File: src/rtl/bit_tx_sequencer.sv
// Frame-level TX sequencer: preamble, MSB-first payload via a 1-byte hold buffer, tick generator control.
// Define BIT_TX_SEQ_CRC8_EN to append a CRC-8 (poly 0x07, init 0x00) trailer after the payload.

module bit_tx_sequencer #(
  parameter int PRE_BITS = 8,
  parameter int LEN_W    = 16
) (
  input  logic             clk,
  input  logic             rst_n,
  input  logic             start,
  input  logic [2:0]       rate_sel_in,
  input  logic [LEN_W-1:0] frame_len,
  input  logic             abort,
  output logic             tick_en,
  output logic [2:0]       tick_rate_sel,
  input  logic             bit_tick,
  input  logic [7:0]       byte_data,
  input  logic             byte_valid,
  output logic             byte_ready,
  output logic             tx_bit,
  output logic             tx_bit_stb,
  output logic             busy,
  output logic             done,
  output logic             underrun
);

`ifdef BIT_TX_SEQ_CRC8_EN
  typedef enum logic [1:0] {S_IDLE = 2'd0, S_PRE = 2'd1, S_DATA = 2'd2, S_CRC = 2'd3} state_t;

  function automatic logic [7:0] crc8_byte(input logic [7:0] crc, input logic [7:0] data);
    logic [7:0] c;
    c = crc;
    for (int i = 7; i >= 0; i--) begin
      if (c[7] ^ data[i]) c = {c[6:0], 1'b0} ^ 8'h07;
      else                c = {c[6:0], 1'b0};
    end
    return c;
  endfunction

  logic [7:0] crc_q, crc_d;
`else
  typedef enum logic [1:0] {S_IDLE = 2'd0, S_PRE = 2'd1, S_DATA = 2'd2} state_t;
`endif

  state_t           state_q, state_d;
  logic [2:0]       rate_q, rate_d;
  logic [LEN_W-1:0] len_q, len_d;
  logic [LEN_W-1:0] fetched_q, fetched_d;
  logic [LEN_W-1:0] loaded_q, loaded_d;
  logic [7:0]       pre_cnt_q, pre_cnt_d;
  logic [2:0]       bit_cnt_q, bit_cnt_d;
  logic [7:0]       shift_q, shift_d;
  logic [7:0]       hold_q, hold_d;
  logic             hold_vld_q, hold_vld_d;
  logic             fin_q, fin_d;
  logic             busy_q, busy_d;
  logic             tx_bit_q, tx_bit_d;
  logic             stb_q, stb_d;
  logic             done_q, done_d;
  logic             und_q, und_d;

  // Byte stream: a byte transfers on any cycle with byte_valid && byte_ready.
  // byte_ready depends only on registered state, never on byte_valid.
  logic       hs;
  logic       byte_avail;
  logic [7:0] next_byte;

  assign byte_ready = busy_q && !hold_vld_q && (fetched_q < len_q);
  assign hs         = byte_valid && byte_ready;
  assign byte_avail = hold_vld_q || hs;
  assign next_byte  = hold_vld_q ? hold_q : byte_data;

  always_comb begin
    state_d    = state_q;
    rate_d     = rate_q;
    len_d      = len_q;
    fetched_d  = fetched_q;
    loaded_d   = loaded_q;
    pre_cnt_d  = pre_cnt_q;
    bit_cnt_d  = bit_cnt_q;
    shift_d    = shift_q;
    hold_d     = hold_q;
    hold_vld_d = hold_vld_q;
    fin_d      = fin_q;
    busy_d     = busy_q;
    tx_bit_d   = tx_bit_q;
    stb_d      = 1'b0;
    done_d     = 1'b0;
    und_d      = 1'b0;
`ifdef BIT_TX_SEQ_CRC8_EN
    crc_d      = crc_q;
`endif

    if (hs) begin
      fetched_d  = fetched_q + LEN_W'(1);
      hold_d     = byte_data;
      hold_vld_d = 1'b1;
    end

    // fin_q marks the cycle after the final bit: done pulses with busy dropping.
    if (fin_q) begin
      state_d = S_IDLE;
      busy_d  = 1'b0;
      done_d  = 1'b1;
      fin_d   = 1'b0;
    end else begin
      unique case (state_q)
        S_IDLE: begin
          if (start && (frame_len != '0)) begin
            state_d    = S_PRE;
            rate_d     = rate_sel_in;
            len_d      = frame_len;
            fetched_d  = '0;
            loaded_d   = '0;
            pre_cnt_d  = 8'd0;
            bit_cnt_d  = 3'd0;
            hold_vld_d = 1'b0;
            busy_d     = 1'b1;
`ifdef BIT_TX_SEQ_CRC8_EN
            crc_d      = 8'h00;
`endif
          end
        end
        S_PRE: begin
          if (bit_tick) begin
            tx_bit_d  = ~pre_cnt_q[0];
            stb_d     = 1'b1;
            pre_cnt_d = pre_cnt_q + 8'd1;
            if (pre_cnt_q == 8'(PRE_BITS - 1)) state_d = S_DATA;
          end
        end
        S_DATA: begin
          if (bit_tick) begin
            if (bit_cnt_q == 3'd0) begin
              // Shifter empty: this tick needs a byte from the buffer or the bypass path.
              if (byte_avail) begin
                tx_bit_d   = next_byte[7];
                shift_d    = {next_byte[6:0], 1'b0};
                bit_cnt_d  = 3'd7;
                loaded_d   = loaded_q + LEN_W'(1);
                hold_vld_d = 1'b0;
                stb_d      = 1'b1;
`ifdef BIT_TX_SEQ_CRC8_EN
                crc_d      = crc8_byte(crc_q, next_byte);
`endif
              end else begin
                und_d   = 1'b1;
                state_d = S_IDLE;
                busy_d  = 1'b0;
              end
            end else begin
              tx_bit_d  = shift_q[7];
              shift_d   = {shift_q[6:0], 1'b0};
              bit_cnt_d = bit_cnt_q - 3'd1;
              stb_d     = 1'b1;
              if ((bit_cnt_q == 3'd1) && (loaded_q == len_q)) begin
`ifdef BIT_TX_SEQ_CRC8_EN
                state_d   = S_CRC;
                shift_d   = crc_q;
                bit_cnt_d = 3'd0;
`else
                fin_d     = 1'b1;
`endif
              end
            end
          end
        end
`ifdef BIT_TX_SEQ_CRC8_EN
        S_CRC: begin
          if (bit_tick) begin
            tx_bit_d  = shift_q[7];
            shift_d   = {shift_q[6:0], 1'b0};
            bit_cnt_d = bit_cnt_q + 3'd1;
            stb_d     = 1'b1;
            if (bit_cnt_q == 3'd7) fin_d = 1'b1;
          end
        end
`endif
        default: state_d = S_IDLE;
      endcase
    end

    if (abort) begin
      state_d    = S_IDLE;
      busy_d     = 1'b0;
      fin_d      = 1'b0;
      hold_vld_d = 1'b0;
      tx_bit_d   = tx_bit_q;
      stb_d      = 1'b0;
      done_d     = 1'b0;
      und_d      = 1'b0;
    end
  end

  always_ff @(posedge clk or negedge rst_n) begin
    if (!rst_n) begin
      state_q    <= S_IDLE;
      rate_q     <= 3'd0;
      len_q      <= '0;
      fetched_q  <= '0;
      loaded_q   <= '0;
      pre_cnt_q  <= 8'd0;
      bit_cnt_q  <= 3'd0;
      shift_q    <= 8'h00;
      hold_q     <= 8'h00;
      hold_vld_q <= 1'b0;
      fin_q      <= 1'b0;
      busy_q     <= 1'b0;
      tx_bit_q   <= 1'b0;
      stb_q      <= 1'b0;
      done_q     <= 1'b0;
      und_q      <= 1'b0;
`ifdef BIT_TX_SEQ_CRC8_EN
      crc_q      <= 8'h00;
`endif
    end else begin
      state_q    <= state_d;
      rate_q     <= rate_d;
      len_q      <= len_d;
      fetched_q  <= fetched_d;
      loaded_q   <= loaded_d;
      pre_cnt_q  <= pre_cnt_d;
      bit_cnt_q  <= bit_cnt_d;
      shift_q    <= shift_d;
      hold_q     <= hold_d;
      hold_vld_q <= hold_vld_d;
      fin_q      <= fin_d;
      busy_q     <= busy_d;
      tx_bit_q   <= tx_bit_d;
      stb_q      <= stb_d;
      done_q     <= done_d;
      und_q      <= und_d;
`ifdef BIT_TX_SEQ_CRC8_EN
      crc_q      <= crc_d;
`endif
    end
  end

  assign tick_en       = busy_q;
  assign busy          = busy_q;
  assign tick_rate_sel = rate_q;
  assign tx_bit        = tx_bit_q;
  assign tx_bit_stb    = stb_q;
  assign done          = done_q;
  assign underrun      = und_q;

endmodule
File: config.mk
export PLATFORM = ihp-sg13g2
export DESIGN_NAME = bit_tx_sequencer
export DESIGN_NICKNAME = d
export VERILOG_FILES = /design/src/rtl/bit_tx_sequencer.sv
export SDC_FILE = /design/constraint.sdc
export NUM_CORES = 1
export LEC_CHECK = 0
export BUFFER_PORTS_ARGS = -buffer_cell sg13g2_buf_4
export CAP_MARGIN = 20
export CORE_ASPECT_RATIO = 1.1
export CORE_MARGIN = 20
export CORE_UTILIZATION = 50
export DETAILED_ROUTE_END_ITERATION = 10
export HOLD_SLACK_MARGIN = 0.1
export PLACE_DENSITY_LB_ADDON = 0.08
export SYNTH_ARGS = -nofsm -noshare
export SYNTH_HDL_FRONTEND = slang
export SYNTH_SLANG_ARGS = --single-unit
File: constraint.sdc
create_clock -name clk -period 1.5 [get_ports clk]
set_input_delay 0.075 -clock clk [delete_from_list [all_inputs] [get_ports clk]]
set_output_delay 0.075 -clock clk [all_outputs]
set_load 0.01 [all_outputs]
==> metrics.csv, run 1 <==
metric;value;unit
CTS tree;built;
DR top layer;Metal4;
worst min path class;primary input to flip-flop;
nets@finish;757;
DRT antenna net count;0;
Final WS setup;-0.06886;ns
# diodes;0;
initial antenna violation count;0;
final core occ;0.6570;
Worst setup EP type;flip-flop;
crit-path max FO;6;
Clock Latency Late Sink;0.34;ns
status;complete, but fails checks;
Setup CP Type;flip-flop to flip-flop;
Post-Syn Area;0.008802;mm^2
crit path time final;1.569;ns
routed vias;4434;
Layout area overhead;28.22;%
worst reg2reg startpoint;len_q[11];
leakage;442.8;nW
setup TNS;-0.7232;ns
largest net degree at the start of global routing;17;
overflow left after global routing;0;
syn_nets;573;
Finished Layout Cells;732;
tap cells;0;
Fin. Hold Viols;0;
Clock Skew;0.007062;ns
fillers;859;
detailed-route DRC error count;0;
# setup viols final;20;
worst vdd ir;11270;uV
FP Rows;36;
highest-count cells in the layout ignoring fill and taps;88 x buf_1, 79 x dfrbpq_1, 52 x buf_4;
min-delay src;abort;
Die ar.;0.02983;mm^2
WP data required;1.72;ns
Relative slew margins;0.8981;
die height;179.2;um
core area;0.01718;mm^2
Metal3 routed wirelength;7.891;mm
FMAX;637.4;MHz
Inst Count DP;665;
clk sinks;86;
Final Max Slew Viols;0;
share of layout cells above drive strength 1;0.1680;
Die X;166.5;um
Syn. warnings;1;
period utilization;1.046;
starting density of the core;0.5124;
RSZ-0062 raised after global routing;yes;
HPWL Detailed;14.10;mm
CTS max path bufs;2;
clock slew at reported path FFs;0.04;ns
CTS root buffer;buf_4;
wl on Metal2;9.770;mm
drt pass-1 iters;4;
First DRT Iteration DRCs;204;
Final GP Congestion;0.4985;
dominant synthesized flop cell;dfrbpq_1;
Yosys reg bits;86;
failing checks;fanout limit, setup timing;
distinct cell type count after synthesis;32;
crit path launch;len_q[11];
commonest non-fill, non-tap cell in the layout;buf_1;
drt wl/cell;24.97;um
Max Cap Viol;0;
GRT Util Overall;0.08651;
Arrival @ worst endpoint;1.79;ns
vias in the first global route;4589;
H-tree Lvls;4;
Seq/Total Area, Yosys;0.4787;
startpoint types;flip-flop;
Metal4 wire len;613;um
syn_area_per_cell;16.30;um^2
CTS Buf Count;17;
Ports;43;
buffers added on ports;42;
cells after synthesis;540;
Slew @ Worst Pin;0.2554;ns
Total Wirelength;18.28;mm
max-fanout violation count;1;
P per Cell Area;493.7;mW/mm^2
first-pass GRT wire length;29.38;mm
DR vias/cell;6.057;
-- worst paths after layout --
check / endpoint / slack (ns) / depth (start not counted)
setup reg to reg: fetched_q[9] / -0.07 / 10
setup / recovery: fetched_q[9] / -0.07 / 10
hold / removal: done / 0.24 / 3
min in group asynchronous: pre_cnt_q[3] / 0.31 / 2
hold reg to reg: fetched_q[15] / 0.31 / 2
max in group asynchronous: loaded_q[0] / 0.66 / 4
-- worst max-delay path, stage by stage, from the launching register on --
cell and delay (ns):
dfrbpq_2 0.21, nand2b_1 0.09, nand4_1 0.13, buf_2 0.12, nor4_2 0.18, buf_2 0.15, nor4_2 0.05, o21ai_1 0.17
buf_2 0.17, o21ai_1 0.10, a21oi_1 0.08
-- logic make-up (layout without fill, tap and decap cells) --
family / count (synthesis) / in the layout / synth area share
AOI/OAI and AO/OA: 111 / 111 / 0.1255
xor gates and xnor gates: 28 / 28 / 0.04618
buffers and inverters: 60 / 252 / 0.05463
DFF: 86 / 86 / 0.4787
muxes: 32 / 32 / 0.06597
and+or+nand+nor: 223 / 223 / 0.2290
-- per-stage QoR --
| stage | area (um^2) | hold slack (ns) | worst slack, ns | power, mW |
|---|---|---|---|---|
| CTS | 11160 | 0.2211 | -0.03035 | 5.604 |
| global route | 11290 | 0.2105 | -0.1609 | 5.791 |
| global placement | 10090 | 0.2165 | -0.07587 | 4.060 |
| floorplan | 8802 | 0.1278 | -0.06518 | 3.761 |
| detailed placement | 10090 | 0.2155 | -0.1178 | 4.081 |
| finish | 11290 | 0.2378 | -0.06886 | 5.572 |
-- where the power goes --
| group | internal, mW | switching (mW) | total (mW) |
|---|---|---|---|
| registers | 3.33 | 0.0844 | 3.41 |
| clock network | 0.825 | 0.619 | 1.44 |
| logic | 0.400 | 0.317 | 0.717 |
-- metal layers --
metal   global-route usage  vias up
Metal1                   -     2329
Metal2              0.2255     1994
Metal3              0.1320      111
Metal4            0.001252        0
Metal5                   0        -
-- layout make-up --
cell class	count	area, um^2	share of cell area
Multi-Input combinational cell	394	4199	0.3720
Inverter	24	132.5	0.01174
Timing Repair Buffer	201	2283	0.2023
Clock inverter	10	54.43	0.004823
Sequential cell	86	4226	0.3744
Clock buffer	17	391.9	0.03473
-- what timing repair did --
action                                  CTS  global route
endpoints found under the setup margin   33            57
resized for setup                        15            19
pin swaps                                11            42
setup buffers                             5             4
hold buffers                             32             0
hold endpoints to repair                 49             0
-- Yosys cell counts, types with 6 or more instances --
cell type / count / area [um^2]
xnor2_1: 11 / 159.7
buf_1: 26 / 188.7
nand2b_1: 21 / 190.5
nor3_1: 19 / 172.4
nor2b_1: 16 / 145.2
or3_1: 9 / 114.3
nand2_1: 35 / 254.0
a22oi_1: 10 / 108.5
or2_1: 11 / 99.79
xor2_1: 17 / 246.8
and3_1: 6 / 76.20
dfrbpq_1: 86 / 4213
nor4_1: 12 / 130.6
nor2_1: 44 / 319.3
a21oi_1: 43 / 390.1
nand3_1: 26 / 235.9
inv_1: 23 / 125.2
o21ai_1: 40 / 362.9
mux2_1: 32 / 580.6
nand4_1: 13 / 141.5
a221oi_1: 7 / 101.6
a21o_1: 10 / 127.0
-- sequential cells by signal (all words and copies together) (netlist names), 2 cells and up --
| signal | cells |
|---|---|
| len_q | 16 |
| fetched_q | 16 |
| tick_rate_sel | 3 |
| pre_cnt_q | 8 |
| bit_cnt_q | 3 |
| hold_q | 8 |
| state_q | 2 |
| loaded_q | 16 |
| shift_q | 7 |
Note: power is estimated with default switching activity, not from simulation.
==> run 2: changes to the inputs <==
Settings changed: ABC_CLOCK_PERIOD_IN_PS set to 1500, CORE_UTILIZATION 50 to 54.
==> metrics.csv, run 2 (synthesis results as in run 1) <==
metric;value;unit;change
FMAX;624.7;MHz;was 637.4 MHz
max-fanout violation count;1;;unchanged
Final GP Congestion;0.4810;;was 0.4985
Max Cap Viol;0;;unchanged
vias in the first global route;4608;;was 4589
core area;0.01561;mm^2;was 0.01718 mm^2
share of layout cells above drive strength 1;0.1852;;was 0.1680
largest net degree at the start of global routing;17;;unchanged
starting density of the core;0.5639;;was 0.5124
nets@finish;770;;was 757
Arrival @ worst endpoint;1.82;ns;was 1.79 ns
Setup CP Type;flip-flop to flip-flop;;unchanged
setup TNS;-2.009;ns;was -0.7232 ns
Clock Latency Late Sink;0.34;ns;about the same
drt pass-1 iters;4;;unchanged
Largest regs;fetched_q x16, len_q x16, loaded_q x16;;unchanged
Ports;43;;unchanged
DRT antenna net count;0;;unchanged
GRT Util Overall;0.09222;;was 0.08651
DR vias/cell;6.256;;was 6.057
# diodes;0;;unchanged
HPWL Detailed;14.08;mm;was 14.10 mm
buffers added on ports;42;;unchanged
Fin. Hold Viols;0;;unchanged
fillers;697;;was 859
Layout area overhead;30.57;%;was 28.22%
Buf/Inv on CP;4;;was 3
final core occ;0.7363;;was 0.6570
startpoint types;flip-flop;;unchanged
Final WS setup;-0.1006;ns;was -0.06886 ns
Relative slew margins;0.9054;;was 0.8981
commonest non-fill, non-tap cell in the layout;buf_1;;unchanged
Crit path top cell by count;buf_2;;unchanged
Die X;161.7;um;was 166.5 um
crit-path max FO;3;;was 6
hold_ws;0.2407;ns;was 0.2378 ns
overflow left after global routing;0;;unchanged
Worst setup EP type;flip-flop;;unchanged
Die ar.;0.02812;mm^2;was 0.02983 mm^2
# setup viols final;43;;was 20
H-tree Lvls;4;;unchanged
first-pass GRT wire length;29.86;mm;was 29.38 mm
die height;173.9;um;was 179.2 um
CTS tree;built;;unchanged
Design Area, Final;0.01149;mm^2;was 0.01129 mm^2
Clock Skew;0.005192;ns;was 0.007062 ns
detailed-route DRC error count;0;;unchanged
routed vias;4661;;was 4434
highest-count cells in the layout ignoring fill and taps;103 x buf_1, 75 x dfrbpq_1, 51 x buf_4;;was 88 x buf_1, 79 x dfrbpq_1, 52 x buf_4
Final Max Slew Viols;0;;unchanged
RSZ-0062 raised after global routing;yes;;unchanged
Top delay family on crit path;simple AND/OR/NAND/NOR gates;;unchanged
clk sinks;86;;unchanged
post-route total power;5.603;mW;was 5.572 mW
failing checks;fanout limit, setup timing;;unchanged
status;complete, but fails checks;;unchanged
multi-input logic area;0.004266;mm^2;was 0.004199 mm^2
worst vdd ir;8442;uV;was 11270 uV
worst min path class;primary input to flip-flop;;unchanged
CTS max path bufs;2;;unchanged
cell area after placement;0.01008;mm^2;was 0.01009 mm^2
initial antenna violation count;0;;unchanged
CP peak stage delay;0.19;ns;was 0.21 ns
drt wl/cell;25.72;um;was 24.97 um
First DRT Iteration DRCs;258;;was 204
P per Cell Area;487.5;mW/mm^2;was 493.7 mW/mm^2
CP cell instances;nand2b_1 -> o21ai_1 -> a21oi_1 -> nand4_1 -> buf_2 -> buf_2 -> nor3_2 -> buf_2 -> o21ai_1 -> buf_2 -> or3_1 -> a21oi_2;;was nand2b_1 -> nand4_1 -> buf_2 -> nor4_2 -> buf_2 -> nor4_2 -> o21ai_1 -> buf_2 -> o21ai_1 -> a21oi_1
tap cells;0;;unchanged
Slew @ Worst Pin;0.2372;ns;was 0.2554 ns
period utilization;1.067;;was 1.046
CTS root buffer;buf_4;;unchanged
sequential cell area;0.004233;mm^2;was 0.004226 mm^2
CP max-delay cell;dfrbpq_2;;unchanged
crit path time final;1.601;ns;was 1.569 ns
FP Rows;34;;was 36
WP data required;1.72;ns;about the same
Total Wirelength;19.16;mm;was 18.28 mm
leakage;344.4;nW;was 442.8 nW
CTS Buf Count;17;;unchanged
clock slew at reported path FFs;0.04;ns;about the same
-- run 2: cell types whose count changed in the layout (fill, tap and decap cells not counted), sizes merged --
cell | before | now
buf | 186 | 199
-- run 2: metal layers --
metal / track usage / part of all wire / vias up / routed length, um
Metal1: - / - / 2353 / -
Metal5: 0 / 0.00073 / - / 14
Metal4: 0.002552 / 0.069 / 2 / 1314
Metal3: 0.1349 / 0.39 / 207 / 7564
Metal2: 0.2441 / 0.54 / 2099 / 10270
-- run 2: stage by stage --
stage          setup slack, ns  cells
2_1_floorplan         -0.06518    540
3_3_place_gp          -0.06659    662
3_5_place_dp          -0.07067    662
4_1_cts               -0.01407    732
5_1_grt                -0.1960    745
6_report               -0.1006    745
-- run 2: worst reg2reg max path: stages, from the launching register on --
cell	delay, ns
dfrbpq_2	0.19
nand2b_1	0.09
o21ai_1	0.07
a21oi_1	0.09
nand4_1	0.17
buf_2	0.14
buf_2	0.08
nor3_2	0.13
buf_2	0.13
o21ai_1	0.07
buf_2	0.11
or3_1	0.14
a21oi_2	0.07
-- run 2: final timing paths --
check                               from            end  slack [ns]  cells after the start
max                            len_q[15]  fetched_q[13]       -0.10                     12
min                                abort           done        0.24                      3
max reg2reg                    len_q[15]  fetched_q[13]       -0.10                     12
min reg2reg                fetched_q[15]  fetched_q[15]        0.30                      2
max in group asynchronous          rst_n     shift_q[7]        0.66                      4
min in group asynchronous          rst_n   pre_cnt_q[1]        0.32                      2
-- run 2: report_power, final --
part	total, mW	internal, mW	switching, mW
Clock	1.42	0.825	0.598
Combinational	0.761	0.422	0.339
Sequential	3.42	3.33	0.0903
Total	5.60	4.58	1.03
-- run 2: repair_timing --
action	in CTS	in global routing
setup buffers	11	15
gates resized for setup	16	37
endpoints found under the hold margin	45	0
hold buffers	32	0
endpoints found under the setup margin	34	55
pin swaps	17	34
-- run 2: final cells by class --
cell class              instances  area share
multi-input cells             394      0.3712
repair buffers                214      0.2098
inverters                      24     0.01184
clock buffers                  17     0.03410
clock inverters                10    0.004736
flip-flops and latches         86      0.3683
